==> config.mk <==
export PLATFORM = asap7
export DESIGN_NAME = pixer_frame_capture_flat
export DESIGN_NICKNAME = d
export VERILOG_FILES = /design/src/rtl/pixer_frame_capture_if.sv /design/src/rtl/pixer_frame_capture.sv /design/src/flat_wrapper.sv
export SDC_FILE = /design/constraint.sdc
export NUM_CORES = 1
export LEC_CHECK = 0
export CORE_AREA = 2.5 2.5 17.2 21.1
export CORNER = BC
export CTS_CLUSTER_SIZE = 14
export DETAILED_ROUTE_END_ITERATION = 8
export DIE_AREA = 0 0 19.7 23.6
export DONT_BUFFER_PORTS = 1
export PLACE_DENSITY = 0.54
export SYNTH_ARGS = -nofsm -noshare
export SYNTH_HDL_FRONTEND = slang
export SYNTH_SLANG_ARGS = --single-unit
==> constraint.sdc <==
# times in ps, capacitances in fF
create_clock -name clk -period 387 [get_ports clk]
set_input_delay 38.7 -clock clk [delete_from_list [all_inputs] [get_ports clk]]
set_output_delay 38.7 -clock clk [all_outputs]
set_load 1 [all_outputs]
==> src/rtl/pixer_frame_capture_if.sv <==
// Signal bundle for pixer_frame_capture: VGA pins toward the capture block, pixel stream and
// frame status back out. frame_crc is present only when PIXER_CRC_EN is defined.
interface pixer_frame_capture_if;
  logic        hsync;
  logic        vsync;
  logic [1:0]  red;
  logic [1:0]  grn;
  logic [1:0]  blu;
  logic        pix_valid;
  logic [11:0] pix_x;
  logic [10:0] pix_y;
  logic [5:0]  pix_rgb;
  logic [11:0] line_len;
  logic [10:0] frame_lines;
  logic        frame_done;
  logic [15:0] frame_cnt;
  logic        locked;
`ifdef PIXER_CRC_EN
  logic [15:0] frame_crc;

  modport master (
    output hsync, vsync, red, grn, blu,
    input  pix_valid, pix_x, pix_y, pix_rgb, line_len, frame_lines,
           frame_done, frame_cnt, locked, frame_crc
  );

  modport slave (
    input  hsync, vsync, red, grn, blu,
    output pix_valid, pix_x, pix_y, pix_rgb, line_len, frame_lines,
           frame_done, frame_cnt, locked, frame_crc
  );
`else
  modport master (
    output hsync, vsync, red, grn, blu,
    input  pix_valid, pix_x, pix_y, pix_rgb, line_len, frame_lines,
           frame_done, frame_cnt, locked
  );

  modport slave (
    input  hsync, vsync, red, grn, blu,
    output pix_valid, pix_x, pix_y, pix_rgb, line_len, frame_lines,
           frame_done, frame_cnt, locked
  );
`endif
endinterface

==> src/rtl/pixer_frame_capture.sv <==
// VGA capture: measures line/frame geometry and emits a windowed pixel stream with coordinates.
// Optional macro PIXER_CRC_EN adds frame_crc, a CRC-16-CCITT over each frame's valid pixels.
module pixer_frame_capture #(
  parameter bit SYNC_POL = 1'b0,
  parameter int H_START  = 96,
  parameter int H_ACTIVE = 640,
  parameter int V_START  = 32,
  parameter int V_ACTIVE = 480
) (
  input  logic                 clk,
  input  logic                 rst,
  pixer_frame_capture_if.slave bus
);

  localparam logic [11:0] H_LO  = 12'(H_START);
  localparam logic [11:0] H_HI  = 12'(H_START + H_ACTIVE);
  localparam logic [10:0] V_LO  = 11'(V_START);
  localparam logic [10:0] V_HI  = 11'(V_START + V_ACTIVE);
  localparam logic [11:0] H_MAX = 12'hFFF;
  localparam logic [10:0] V_MAX = 11'h7FF;

  logic        s1_hsync;
  logic        s1_vsync;
  logic [5:0]  s1_rgb;
  logic        p1_hsync;
  logic        p1_vsync;

  logic [11:0] hcnt;
  logic [10:0] vcnt;
  logic        h_seen;
  logic        v_seen;
  logic        line_have;
  logic        frame_have;
  logic        line_match;
  logic        frame_match;

  logic        pix_valid_r;
  logic [11:0] pix_x_r;
  logic [10:0] pix_y_r;
  logic [5:0]  pix_rgb_r;
  logic [11:0] line_len_r;
  logic [10:0] frame_lines_r;
  logic        frame_done_r;
  logic [15:0] frame_cnt_r;
  logic        locked_r;

  logic        h_trail;
  logic        v_trail;
  logic [11:0] h_inc;
  logic [11:0] cur_h;
  logic [10:0] cur_v;
  logic [10:0] frame_meas;
  logic        in_window;
  logic        line_latch;
  logic        frame_latch;
  logic        line_match_next;
  logic        frame_match_next;

  // cur_h/cur_v are the coordinates of the sample now sitting in stage 1; hcnt/vcnt hold the previous one.
  always_comb begin
    h_trail          = (p1_hsync == SYNC_POL) && (s1_hsync != SYNC_POL);
    v_trail          = (p1_vsync == SYNC_POL) && (s1_vsync != SYNC_POL);
    h_inc            = (hcnt == H_MAX) ? H_MAX : hcnt + 12'd1;
    cur_h            = h_trail ? 12'd0 : h_inc;
    cur_v            = vcnt;
    if (v_trail) begin
      cur_v = 11'd0;
    end else if (h_trail) begin
      cur_v = (vcnt == V_MAX) ? V_MAX : vcnt + 11'd1;
    end
    frame_meas       = vcnt + 11'd1;
    in_window        = (cur_h >= H_LO) && (cur_h < H_HI) &&
                       (cur_v >= V_LO) && (cur_v < V_HI);
    line_latch       = h_trail && h_seen;
    frame_latch      = v_trail && v_seen;
    line_match_next  = line_latch  ? (line_have  && (h_inc == line_len_r))       : line_match;
    frame_match_next = frame_latch ? (frame_have && (frame_meas == frame_lines_r)) : frame_match;
  end

  always_ff @(posedge clk or posedge rst) begin
    if (rst) begin
      s1_hsync      <= 1'b0;
      s1_vsync      <= 1'b0;
      s1_rgb        <= 6'd0;
      p1_hsync      <= 1'b0;
      p1_vsync      <= 1'b0;
      hcnt          <= 12'd0;
      vcnt          <= 11'd0;
      h_seen        <= 1'b0;
      v_seen        <= 1'b0;
      line_have     <= 1'b0;
      frame_have    <= 1'b0;
      line_match    <= 1'b0;
      frame_match   <= 1'b0;
      pix_valid_r   <= 1'b0;
      pix_x_r       <= 12'd0;
      pix_y_r       <= 11'd0;
      pix_rgb_r     <= 6'd0;
      line_len_r    <= 12'd0;
      frame_lines_r <= 11'd0;
      frame_done_r  <= 1'b0;
      frame_cnt_r   <= 16'd0;
      locked_r      <= 1'b0;
    end else begin
      s1_hsync    <= bus.hsync;
      s1_vsync    <= bus.vsync;
      s1_rgb      <= {bus.red, bus.grn, bus.blu};
      p1_hsync    <= s1_hsync;
      p1_vsync    <= s1_vsync;
      hcnt        <= cur_h;
      vcnt        <= cur_v;
      line_match  <= line_match_next;
      frame_match <= frame_match_next;
      locked_r    <= line_match_next && frame_match_next;
      pix_valid_r <= in_window;
      if (h_trail) begin
        h_seen <= 1'b1;
      end
      if (v_trail) begin
        v_seen <= 1'b1;
      end
      if (line_latch) begin
        line_len_r <= h_inc;
        line_have  <= 1'b1;
      end
      if (frame_latch) begin
        frame_lines_r <= frame_meas;
        frame_have    <= 1'b1;
        frame_cnt_r   <= frame_cnt_r + 16'd1;
      end
      frame_done_r <= frame_latch;
      // Coordinates and colour hold their last in-window values while outside the window.
      if (in_window) begin
        pix_x_r   <= cur_h - H_LO;
        pix_y_r   <= cur_v - V_LO;
        pix_rgb_r <= s1_rgb;
      end
    end
  end

  assign bus.pix_valid   = pix_valid_r;
  assign bus.pix_x       = pix_x_r;
  assign bus.pix_y       = pix_y_r;
  assign bus.pix_rgb     = pix_rgb_r;
  assign bus.line_len    = line_len_r;
  assign bus.frame_lines = frame_lines_r;
  assign bus.frame_done  = frame_done_r;
  assign bus.frame_cnt   = frame_cnt_r;
  assign bus.locked      = locked_r;

`ifdef PIXER_CRC_EN
  function automatic logic [15:0] crc_byte(input logic [15:0] crc_in, input logic [7:0] data);
    logic [15:0] c;
    c = crc_in;
    for (int i = 7; i >= 0; i--) begin
      if (c[15] ^ data[i]) begin
        c = {c[14:0], 1'b0} ^ 16'h1021;
      end else begin
        c = {c[14:0], 1'b0};
      end
    end
    return c;
  endfunction

  // The accumulator is stored inverted so that the all-zero reset state means the 0xFFFF seed.
  logic [15:0] crc_acc_n;
  logic [15:0] frame_crc_r;
  logic [15:0] crc_base;
  logic [15:0] crc_next;

  always_comb begin
    crc_base = frame_latch ? 16'hFFFF : ~crc_acc_n;
    crc_next = crc_base;
    if (in_window) begin
      crc_next = crc_byte(crc_base, {2'b00, s1_rgb});
    end
  end

  always_ff @(posedge clk or posedge rst) begin
    if (rst) begin
      crc_acc_n   <= 16'd0;
      frame_crc_r <= 16'd0;
    end else begin
      crc_acc_n <= ~crc_next;
      if (frame_latch) begin
        frame_crc_r <= ~crc_acc_n;
      end
    end
  end

  assign bus.frame_crc = frame_crc_r;
`endif

endmodule

==> src/flat_wrapper.sv <==
// flat-port wrapper written by rule: the top's interface ports become plain ports
module pixer_frame_capture_flat 
#(
  parameter bit SYNC_POL = 1'b0,
  parameter int H_START  = 96,
  parameter int H_ACTIVE = 640,
  parameter int V_START  = 32,
  parameter int V_ACTIVE = 480
)
  (clk, rst, bus_hsync, bus_vsync, bus_red, bus_grn, bus_blu, bus_pix_valid, bus_pix_x, bus_pix_y, bus_pix_rgb, bus_line_len, bus_frame_lines, bus_frame_done, bus_frame_cnt, bus_locked);
  pixer_frame_capture_if bus_i ();
  input  logic clk;
  input  logic rst;
  input wire logic [$bits(bus_i.hsync)-1:0] bus_hsync;
  input wire logic [$bits(bus_i.vsync)-1:0] bus_vsync;
  input wire logic [$bits(bus_i.red)-1:0] bus_red;
  input wire logic [$bits(bus_i.grn)-1:0] bus_grn;
  input wire logic [$bits(bus_i.blu)-1:0] bus_blu;
  output wire logic [$bits(bus_i.pix_valid)-1:0] bus_pix_valid;
  output wire logic [$bits(bus_i.pix_x)-1:0] bus_pix_x;
  output wire logic [$bits(bus_i.pix_y)-1:0] bus_pix_y;
  output wire logic [$bits(bus_i.pix_rgb)-1:0] bus_pix_rgb;
  output wire logic [$bits(bus_i.line_len)-1:0] bus_line_len;
  output wire logic [$bits(bus_i.frame_lines)-1:0] bus_frame_lines;
  output wire logic [$bits(bus_i.frame_done)-1:0] bus_frame_done;
  output wire logic [$bits(bus_i.frame_cnt)-1:0] bus_frame_cnt;
  output wire logic [$bits(bus_i.locked)-1:0] bus_locked;
  assign bus_i.hsync = bus_hsync;
  assign bus_i.vsync = bus_vsync;
  assign bus_i.red = bus_red;
  assign bus_i.grn = bus_grn;
  assign bus_i.blu = bus_blu;
  assign bus_pix_valid = bus_i.pix_valid;
  assign bus_pix_x = bus_i.pix_x;
  assign bus_pix_y = bus_i.pix_y;
  assign bus_pix_rgb = bus_i.pix_rgb;
  assign bus_line_len = bus_i.line_len;
  assign bus_frame_lines = bus_i.frame_lines;
  assign bus_frame_done = bus_i.frame_done;
  assign bus_frame_cnt = bus_i.frame_cnt;
  assign bus_locked = bus_i.locked;
  pixer_frame_capture #(.SYNC_POL(SYNC_POL), .H_START(H_START), .H_ACTIVE(H_ACTIVE), .V_START(V_START), .V_ACTIVE(V_ACTIVE)) u_core (.clk(clk), .rst(rst), .bus(bus_i));
endmodule
==> summary.md, run 1 <==
| Metric | Value |
|---|---|
| Top cell type's share of synthesized area | 52.23% |
| Final period util | 87.72% |
| DRT iter0 DRCs | 81 |
| Detailed Routing Iterations Pass 1 | 2 |
| Hold crit path type | input port to flip-flop |
| Required time of the worst setup path | 425 ps |
| Antenna cell count | 0 |
| P&R area growth vs syn | 14.13% |
| Die Span X | 19.70 um |
| Fill count | 1266 |
| Root Buffer | BUFx4 |
| CTS Hold Buffers Added | 24 |
| Post-synthesis cell area | 79.84 um^2 |
| Register area | 41.70 um^2 |
| GRT Total Usage | 4.475% |
| Fmax | 2946 MHz |
| Wirelength, routed | 1.709 mm |
| CTS H-tree depth | 3 |
| Initial core utilization | 29.72% |
| Clock slew at reported path FFs | 26 ps |
| Boundary Pins | 81 |
| Antenna-violating nets left | 0 |
| Die ar. | 464.9 um^2 |
| Netlist cell types | 36 |
| Synth area leaders | DFFASRHQNx1 52%, XNOR2x2 8.2%, INVx1 4.9% |
| Via Count | 5023 |
| RSZ-0062 raised after global routing | false |
| Area leader, netlist | DFFASRHQNx1 |
| Leak | 0.04153 uW |
| Final slew viol count | 0 |
| Total power | 854.2 uW |
| Number of remaining DRC errors | 0 |
| Cts repair resizes | 0 |
| Row count | 68 |
| Setup violations, final | 0 |
| Area of the multi-input gates | 32.38 um^2 |
| Ys Warns | 1 |
| Mapped Cells | 516 |
| Port Buffers | 0 |
| Share of cells above drive strength 1 | 24.85% |
| Cts bufs inserted | 9 |
| Final hold vios | 0 |
| Critical path class | flip-flop to flip-flop |
| Vias per cell | 6.374 |
| CTS tree | built |
| Worst EP arrival | 378 ps |
| Power Density | 9374 mW/mm^2 |
| Die Ht | 23.60 um |
| Clock Latency Late Sink | 51 ps |
| Critical path peak fanout | 28 |
| FFs w/ async S/R, synth | 100.0% |
| Crit start category | flip-flop |
| Setup Buffers After CTS | 0 |
| Least-Margin Pin Slew | 166.1 ps |
| Final net count | 657 |
| Element type at the critical path end | flip-flop |
| Largest net degree at the start of global routing | 44 |
| Vias in the first global route | 4667 |
| Skew final | 4.459 ps |
| Max-cap viol count | 0 |
| WL/cell | 2.169 um |
| Status | complete, no violations |
| CTS Sinks | 110 |
| GRT Residual Overflow | 0 |
| First-pass GRT wire length | 2.651 mm |
| Max clock buf depth | 2 |
| Most frequent cells in the layout | 110 x DFFASRHQNx1, 110 x TIEHIx1, 88 x INVx1 |
| GP Congestion | 0.5182 |
| Setup TNS | 0 ps |
| Relative slew slack | 48.10% |
| Syn Area/Cell | 0.1547 um^2 |
| Detailed Place HPWL | 1.305 mm |
| Core box area | 268.7 um^2 |
| Crit path time final | 339.5 ps |
| Worst vdd ir | 2814 uV |
| Ys flop type | DFFASRHQNx1 |
| Flop-to-flop setup slack | 48 ps |
| Share of the yosys chip area belonging to registers | 52.23% |
| Seq cells post-synth | 110 |
-- per-layer routing --
layer	GRT usage [%]	routed length, um	vias up	share of wire (%)
M3	9.345	877	244	51
M2	9.043	613	2917	36
M5	0.9532	36	0	2.1
M7	0	0	-	0
M1	-	-	1820	-
M6	0	0	0	0
M4	2.387	182	42	11
-- layout make-up --
cell class	count	share of cell area (%)
Timing Repair Buffer	32	2.736
Inverter	90	4.352
Clock buffer	11	1.456
Tie cell	110	5.280
Sequential cell	110	45.76
Tap cell	136	4.352
Multi-Input combinational cell	294	35.54
Clock inverter	5	0.5280
-- power by group --
group          switching [uW]  total [uW]  internal (uW)
Combinational             113         225            111
Clock                     152         247           95.1
Sequential               44.9         383            338
-- critical path: stages (launching register included) --
cell	delay (ps)
DFFASRHQNx1	65
OR4x1	51
OR4x1	32
XNOR2x2	25
AOI221x1	30
OR4x1	43
NAND2x2	43
AND2x2	27
-- worst paths after layout --
kind | start | end | cells after the start
max | u_core.vcnt[0]$_DFF_PP0_ | u_core.bus.pix_y[10]$_DFFE_PP0P_ | 7
min | bus_red[1] | u_core.s1_rgb[5]$_DFF_PP0_ | 3
max reg2reg | u_core.vcnt[0]$_DFF_PP0_ | u_core.bus.pix_y[10]$_DFFE_PP0P_ | 7
min reg2reg | u_core.frame_have$_DFFE_PP0P_ | u_core.frame_have$_DFFE_PP0P_ | 1
max in group asynchronous | rst | u_core.bus.pix_x[7]$_DFFE_PP0P_ | 3
min in group asynchronous | rst | u_core.bus.frame_cnt[15]$_DFFE_PP0P_ | 2
-- stage by stage --
step | hold slack (ps) | instance area, um^2 | setup slack, ps | util (%) | std cells
floorplan | 28.73 | 84.61 | 85.45 | - | 625
global placement | 28.82 | 87.49 | 55.82 | 32.56 | 747
detailed placement | 28.82 | 87.49 | 51.65 | 32.56 | 747
CTS | 4.117 | 91.05 | 49.55 | 33.89 | 787
global route | 1.932 | 91.13 | 36.71 | 33.92 | 788
finish | 6.037 | 91.13 | 47.52 | 33.92 | 788
-- logic make-up after synthesis --
| logic type | count (synthesis) | synth area share, % |
|---|---|---|
| AOI/OAI and AO/OA | 94 | 13.28 |
| buffers and inverters | 111 | 7.159 |
| xor gates and xnor gates | 47 | 9.441 |
| and+or+nand+nor | 153 | 17.84 |
| DFF | 110 | 52.23 |
| other | 1 | 0.05478 |
-- sequential cells by signal (all words and copies together), names as in the netlist, 6 cells and up --
name	flops
u_core.bus.frame_cnt	16
u_core.bus.line_len	12
u_core.bus.pix_x	12
u_core.hcnt	12
u_core.bus.frame_lines	11
u_core.bus.pix_y	11
u_core.vcnt	11
u_core.bus.pix_rgb	6
u_core.s1_rgb	6
-- synthesized netlist by cell type, types with 5 or more instances --
cell type and n:
DFFASRHQNx1 110, INVx1 89, XNOR2x2 41, AND2x2 36, AO21x1 29, AND3x1 23
NAND2x1 20, OR3x1 20, NOR2x1 19, AOI21x1 17, BUFx2 15, OA21x2 14
OAI21x1 12, OR4x1 12, AO21x2 6, XOR2x2 6, AND5x1 5, OR5x1 5
Power figures use the tool's default switching activity.
==> run 2: changes to the inputs <==
--- a/config.mk
+++ b/config.mk
@@ -5,11 +5,12 @@
 export SDC_FILE = /design/constraint.sdc
 export NUM_CORES = 1
 export LEC_CHECK = 0
-export CORE_AREA = 2.5 2.5 17.2 21.1
+export ABC_AREA = 1
+export CORE_AREA = 2.5 2.5 18 22
 export CORNER = BC
 export CTS_CLUSTER_SIZE = 14
 export DETAILED_ROUTE_END_ITERATION = 8
-export DIE_AREA = 0 0 19.7 23.6
+export DIE_AREA = 0 0 20.5 24.5
 export DONT_BUFFER_PORTS = 1
 export PLACE_DENSITY = 0.54
 export SYNTH_ARGS = -nofsm -noshare
==> run 2 against run 1 <==
  * Sequential cell count is the same
  * Die area increased by 8.0%
  * Routed wire length rose by 2.5%
  * Core utilization down 0.20 points
  * Power grew 1.5%
  * Critical path type unchanged
==> summary.md, run 2 <==
| Metric | Value |
|---|---|
| Setup violations, final | 0 |
| Antenna cell count | 0 |
| Max clock buf depth | 2 |
| GP Congestion | 0.5315 |
| Relative slew slack | 63.76% |
| Worst R2R Start | u_core.hcnt[0]$_DFF_PP0_ |
| CP startpoint | u_core.hcnt[0]$_DFF_PP0_ |
| GRT Total Usage | 4.411% |
| CTS Sinks | 110 |
| Largest register FFs | 16 |
| Wirelength, routed | 1.751 mm |
| Final hold vios | 0 |
| Core box area | 296.1 um^2 |
| Final Non-Filler Cells | 898 |
| Vias in the first global route | 4834 |
| Leak | 0.04311 uW |
| Via Count | 5139 |
| M3 wire length | 843 um |
| Power Density | 8686 mW/mm^2 |
| Number of remaining DRC errors | 0 |
| Final period util | 88.38% |
| Hold crit path type | input port to async pin |
| Setup Buffers After CTS | 0 |
| RSZ-0062 raised after global routing | false |
| Least-Margin Pin Slew | 116.0 ps |
| Inst Count DP | 858 |
| WL/cell | 1.950 um |
| Cts bufs inserted | 9 |
| Final slew viol count | 0 |
| Die Span X | 20.50 um |
| Crit path cell chain | NOR2x1, NAND2x2, NOR2x1, NAND2x2, OA21x2, INVx1, AOI21x1, OAI21x1, BUFx3, INVx1, NAND2x1, OAI21x1 |
| Synth cell count leaders | 124 x INVx1, 121 x NOR2x1, 110 x DFFASRHQNx1 |
| Root Buffer | BUFx4 |
| Critical path endpoint | u_core.bus.pix_y[8]$_DFFE_PP0P_ |
| Most common cell in the synthesized netlist | INVx1 |
| Top cell type's share of synthesized area | 47.50% |
| Fin util | 33.72% |
| Crit path buf inv count | 3 |
| Worst vdd ir | 2359 uV |
| Boundary Pins | 81 |
| Skew final | 5.018 ps |
| R2r worst-path depth | 12 |
| GRT Residual Overflow | 0 |
| CTS tree | built |
| Most frequent cells in the layout | 123 x INVx1, 121 x NOR2x1, 110 x DFFASRHQNx1, 110 x TIEHIx1, 47 x NAND2x1 |
| Clock Latency Late Sink | 54 ps |
| Share of the yosys chip area belonging to registers | 47.50% |
| Final net count | 762 |
| M2 wire length | 653 um |
| Port Buffers | 0 |
| Fmax | 2924 MHz |
| R2r endpoint | u_core.bus.pix_y[8]$_DFFE_PP0P_ |
| Row count | 71 |
| Area leader, netlist | DFFASRHQNx1 |
| Netlist cell types | 27 |
| Initial core utilization | 29.65% |
| Detailed Routing Iterations Pass 1 | 3 |
| Slowest-stage cell, CP | DFFASRHQNx1 |
| Worst EP arrival | 381 ps |
| FFs w/ async S/R, synth | 100.0% |
| DRT iter0 DRCs | 108 |
| P&R area growth vs syn | 13.72% |
| Clock slew at reported path FFs | 25 ps |
| Die Ht | 24.50 um |
| Critical path peak fanout | 26 |
| Syn Area/Cell | 0.1432 um^2 |
| Crit path time final | 342.0 ps |
| Commonest non-fill, non-tap cell in the layout | INVx1 |
| Cts repair resizes | 0 |
| Antenna-violating nets left | 0 |
| Setup TNS | 0 ps |
| Share of cells above drive strength 1 | 15.21% |
| CP Depth | 12 |
| Seq cells post-synth | 110 |
| Status | complete, no violations |
| CTS Hold Buffers Added | 25 |
| Mapped Cells | 613 |
| Routed wl M4 | 160 um |
| CTS H-tree depth | 3 |
| First-pass GRT wire length | 2.746 mm |
| Post-synthesis cell area | 87.79 um^2 |
| Max-cap viol count | 0 |
| Ys Warns | 1 |
| Required time of the worst setup path | 426 ps |
| Die ar. | 502.3 um^2 |
| Element type at the critical path end | flip-flop |
| Vias per cell | 5.723 |
| Worst path max stage delay | 53 ps |
| Largest net degree at the start of global routing | 46 |
| Critical path class | flip-flop to flip-flop |
| Ys flop type | DFFASRHQNx1 |
| Crit start category | flip-flop |
| Synth area leaders | DFFASRHQNx1 48%, NOR2x1 12%, XOR2x2 6.4% |
| Detailed Place HPWL | 1.369 mm |
| Flop-to-flop setup slack | 45 ps |
| Worst path top cell family by delay | simple AND/OR/NAND/NOR gates |
-- run 2: layout make-up --
type | instances | area [um^2]
multi-input combinational | 364 | 39.48
tie | 110 | 4.811
timing repair buffer | 32 | 2.493
clock inverter | 6 | 0.7727
inverter | 125 | 5.511
tap | 142 | 4.141
fill | 1489 | 196.2
clock buffer | 9 | 0.9185
sequential | 110 | 41.70
-- run 2: stage by stage --
step	power, uW	setup slack, ps	hold slack (ps)	area [um^2]
2_1_floorplan	622.1	80.55	28.73	92.55
3_3_place_gp	654.1	51.02	28.82	96.32
3_5_place_dp	654.3	49.71	28.82	96.32
4_1_cts	883.1	45.57	2.387	99.83
5_1_grt	911.0	27.70	1.144	99.83
6_report	867.2	44.97	5.383	99.83
-- run 2: where the power goes --
| group | internal [uW] | leakage, uW | switching, uW | total (uW) |
|---|---|---|---|---|
| combinational | 112 | 0.0303 | 158 | 269 |
| clock | 68.1 | 0.00111 | 155 | 223 |
| sequential | 337 | 0.0117 | 38.3 | 375 |
| total | 516 | 0.0431 | 351 | 867 |
-- run 2: worst min path at each step --
stage                     startpoint                                   end  slack (ps)  depth (start not counted)
after floorplan            bus_hsync             u_core.s1_hsync$_DFF_PP0_          29                          0
after global placement    bus_red[1]            u_core.s1_rgb[5]$_DFF_PP0_          29                          0
after detailed placement  bus_red[0]            u_core.s1_rgb[4]$_DFF_PP0_          29                          0
after CTS                 bus_red[1]            u_core.s1_rgb[5]$_DFF_PP0_           2                          3
after global routing      bus_blu[1]            u_core.s1_rgb[1]$_DFF_PP0_           1                          3
final                            rst  u_core.bus.frame_cnt[14]$_DFFE_PP0P_           5                          2
-- run 2: cell families after synthesis --
family | count (synthesis) | share of synthesized area, %
XOR/XNOR | 38 | 6.942
AND/OR/NAND/NOR | 231 | 26.03
buffers and inverters | 138 | 7.474
AO/OA/AOI/OAI | 95 | 12.01
other | 1 | 0.04983
flip-flops | 110 | 47.50
-- run 2: layer usage --
| metal | track usage, % | vias up | share of wire (%) |
|---|---|---|---|
| M5 | 1.918 | 0 | 5.4 |
| M6 | 0 | 0 | 0 |
| M3 | 8.669 | 169 | 48 |
| M4 | 2.106 | 54 | 9.1 |
| M7 | 0 | - | 0 |
| M1 | - | 2021 | - |
| M2 | 8.927 | 2895 | 37 |
-- run 2: worst reg2reg max path, stage delays in order (launching register included) --
cell and delay (ps):
DFFASRHQNx1 53, NOR2x1 24, NAND2x2 27, NOR2x1 33
NAND2x2 32, OA21x2 25, INVx1 11, AOI21x1 11
OAI21x1 13, BUFx3 43, INVx1 36, NAND2x1 11
OAI21x1 10
==> run 3: changes to the inputs <==
--- a/config.mk
+++ b/config.mk
@@ -13,6 +13,7 @@
 export DIE_AREA = 0 0 20.5 24.5
 export DONT_BUFFER_PORTS = 1
 export PLACE_DENSITY = 0.54
+export REMOVE_ABC_BUFFERS = 1
 export SYNTH_ARGS = -nofsm -noshare
 export SYNTH_HDL_FRONTEND = slang
 export SYNTH_SLANG_ARGS = --single-unit
==> run 3 against run 2 <==
  * Final area increased by 0.66%
  * Power increased by 3.1%
  * Sequential share of layout area decreased by 0.27 points
  * Routed wire length increased by 1.8%
  * Critical endpoint is now u_core.bus.pix_x[7]$_DFFE_PP0P_
  * Largest cell class unchanged
  * Largest power group unchanged
  * Highest routed layer unchanged
==> summary.md, run 3 (synthesis results as in run 2) <==
| Metric | Value |
|---|---|
| R2r worst-path depth | 12 |
| First-pass GRT wire length | 2.731 mm |
| Fill count | 1458 |
| Relative slew slack | 64.06% |
| M2 wire length | 631 um |
| Net Sw Frac | 37.55% |
| Share of cells above drive strength 1 | 15.66% |
| Setup Buffers After CTS | 0 |
| Max-cap viol count | 0 |
| Port Buffers | 0 |
| Final period util | 87.58% |
| GRT Residual Overflow | 0 |
| Vias per cell | 5.749 |
| Initial core utilization | 29.65% |
| Element type at the critical path end | flip-flop |
| Vias in the first global route | 4940 |
| WL/cell | 1.976 um |
| CP dominant cell by count | NOR2x1 |
| CTS Hold Buffers Added | 24 |
| Max layer used | M5 |
| Power Density | 8901 mW/mm^2 |
| RSZ-0062 raised after global routing | false |
| Most frequent cells in the layout | 123 x INVx1, 121 x NOR2x1, 110 x DFFASRHQNx1, 110 x TIEHIx1, 47 x NAND2x1 |
| CTS Sinks | 110 |
| Worst EP arrival | 377 ps |
| Cts repair resizes | 0 |
| Flop-to-flop setup slack | 48 ps |
| Slowest-stage cell, CP | DFFASRHQNx1 |
| Worst R2R Start | u_core.hcnt[0]$_DFF_PP0_ |
| Root Buffer | BUFx4 |
| Largest register FFs | 16 |
| R2r endpoint | u_core.bus.pix_x[7]$_DFFE_PP0P_ |
| Logic gate share of total power | 30.3% |
| Status | complete, no violations |
| P_int | 558.5 uW |
| Die Span X | 20.50 um |
| Critical path peak fanout | 26 |
| M3 wire length | 913 um |
| Worst vdd ir | 1860 uV |
| Final net count | 766 |
| Critical path class | flip-flop to flip-flop |
| Worst path max stage delay | 53 ps |
| Crit path buf inv count | 3 |
| Largest net degree at the start of global routing | 111 |
| DRT iter0 DRCs | 95 |
| GP Congestion | 0.5429 |
| Crit path time final | 338.9 ps |
| GRT Total Usage | 4.383% |
| Fin util | 33.94% |
| Number of remaining DRC errors | 0 |
| Least-Margin Pin Slew | 115.0 ps |
| Die ar. | 502.3 um^2 |
| Clock Power Share | 27.9% |
| Worst path top cell family by delay | simple AND/OR/NAND/NOR gates |
| Clock Latency Late Sink | 51 ps |
| Antenna cell count | 0 |
| Die Ht | 24.50 um |
| Wirelength, routed | 1.782 mm |
| Hold path depth | 3 |
| Commonest non-fill, non-tap cell in the layout | INVx1 |
| CTS tree | built |
| Final slew viol count | 0 |
| Cts bufs inserted | 9 |
| WHS | 8.195 ps |
| Flop pwr share | 41.9% |
| Antenna-violating nets left | 0 |
| Core box area | 296.1 um^2 |
| Hold Crit Endpoint | u_core.s1_rgb[1]$_DFF_PP0_ |
| Via Count | 5186 |
| Row count | 71 |
| Final WS setup | 48.07 ps |
| Crit start category | flip-flop |
| CTS H-tree depth | 3 |
| Routed wl M4 | 174 um |
| Fmax | 2950 MHz |
| Hold crit path type | input port to flip-flop |
| Clock slew at reported path FFs | 23 ps |
| Psw | 335.8 uW |
| Detailed Place HPWL | 1.353 mm |
| Skew final | 3.855 ps |
| Setup violations, final | 0 |
| Setup Slack @ Placement | 49.19 ps |
| Required time of the worst setup path | 425 ps |
| Detailed Routing Iterations Pass 1 | 3 |
| Max clock buf depth | 2 |
| Crit path cell chain | NOR2x1, NAND2x2, NOR2x1, NAND2x2, OA21x2, INVx1, AOI21x1, OAI21x1, BUFx3, INVx1, AOI21x1, NOR2x1 |
| Leak | 0.04397 uW |
| P&R area growth vs syn | 14.47% |
| Boundary Pins | 81 |
| HP Start | bus_blu[1] |
| Final hold vios | 0 |
[run 3: tightest hold or removal path, stage by stage]
cell and delay [ps]:
BUFx2 10, BUFx2 12, BUFx2 12
[run 3: final cells by class]
| cell class | count | area (um^2) | share of cell area, % |
|---|---|---|---|
| inverter | 125 | 5.497 | 5.470 |
| timing repair buffer | 36 | 3.062 | 3.047 |
| clock buffer | 13 | 1.633 | 1.625 |
| tap | 142 | 4.141 | 4.121 |
| multi-input combinational | 364 | 39.48 | 39.29 |
| sequential | 110 | 41.70 | 41.50 |
| tie | 110 | 4.811 | 4.788 |
| clock inverter | 2 | 0.1604 | 0.1596 |
[run 3: layer usage]
metal / track usage (%) / up-vias
M1: - / 2029
M2: 8.143 / 2929
M3: 9.432 / 177
M4: 2.474 / 51
M5: 1.233 / 0
M6: 0 / 0
M7: 0 / -
[run 3: worst max-delay path by stage]
stage,startpoint,endpoint,slack [ps],cells after the start
6_report,u_core.hcnt[0]$_DFF_PP0_,u_core.bus.pix_x[7]$_DFFE_PP0P_,48,12
5_1_grt,u_core.hcnt[0]$_DFF_PP0_,u_core.bus.pix_x[7]$_DFFE_PP0P_,35,13
2_1_floorplan,u_core.hcnt[0]$_DFF_PP0_,u_core.bus.pix_x[9]$_DFFE_PP0P_,-33,11
3_3_place_gp,u_core.hcnt[0]$_DFF_PP0_,u_core.bus.pix_y[8]$_DFFE_PP0P_,55,12
4_1_cts,u_core.hcnt[0]$_DFF_PP0_,u_core.bus.pix_x[7]$_DFFE_PP0P_,44,12
3_5_place_dp,u_core.hcnt[0]$_DFF_PP0_,u_core.bus.pix_x[7]$_DFFE_PP0P_,49,12
[run 3: power by group through the flow]
stage | Sequential, uW | Clock [uW] | Combinational, uW
global placement | 384 | 0 | 269
global route | 378 | 268 | 290
detailed placement | 384 | 0 | 269
floorplan | 381 | 0 | 238
CTS | 375 | 256 | 275
finish | 374 | 249 | 271
[run 3: per-stage QoR]
| step | area, um^2 | power [uW] | instances | setup TNS [ps] |
|---|---|---|---|---|
| finish | 100.5 | 894.4 | 902 | 0 |
| detailed placement | 96.48 | 653.5 | 860 | 0 |
| global route | 100.5 | 935.8 | 902 | 0 |
| global placement | 96.48 | 652.8 | 860 | 0 |
| CTS | 100.0 | 906.7 | 899 | 0 |
| floorplan | 91.47 | 619.2 | 709 | -841.3 |
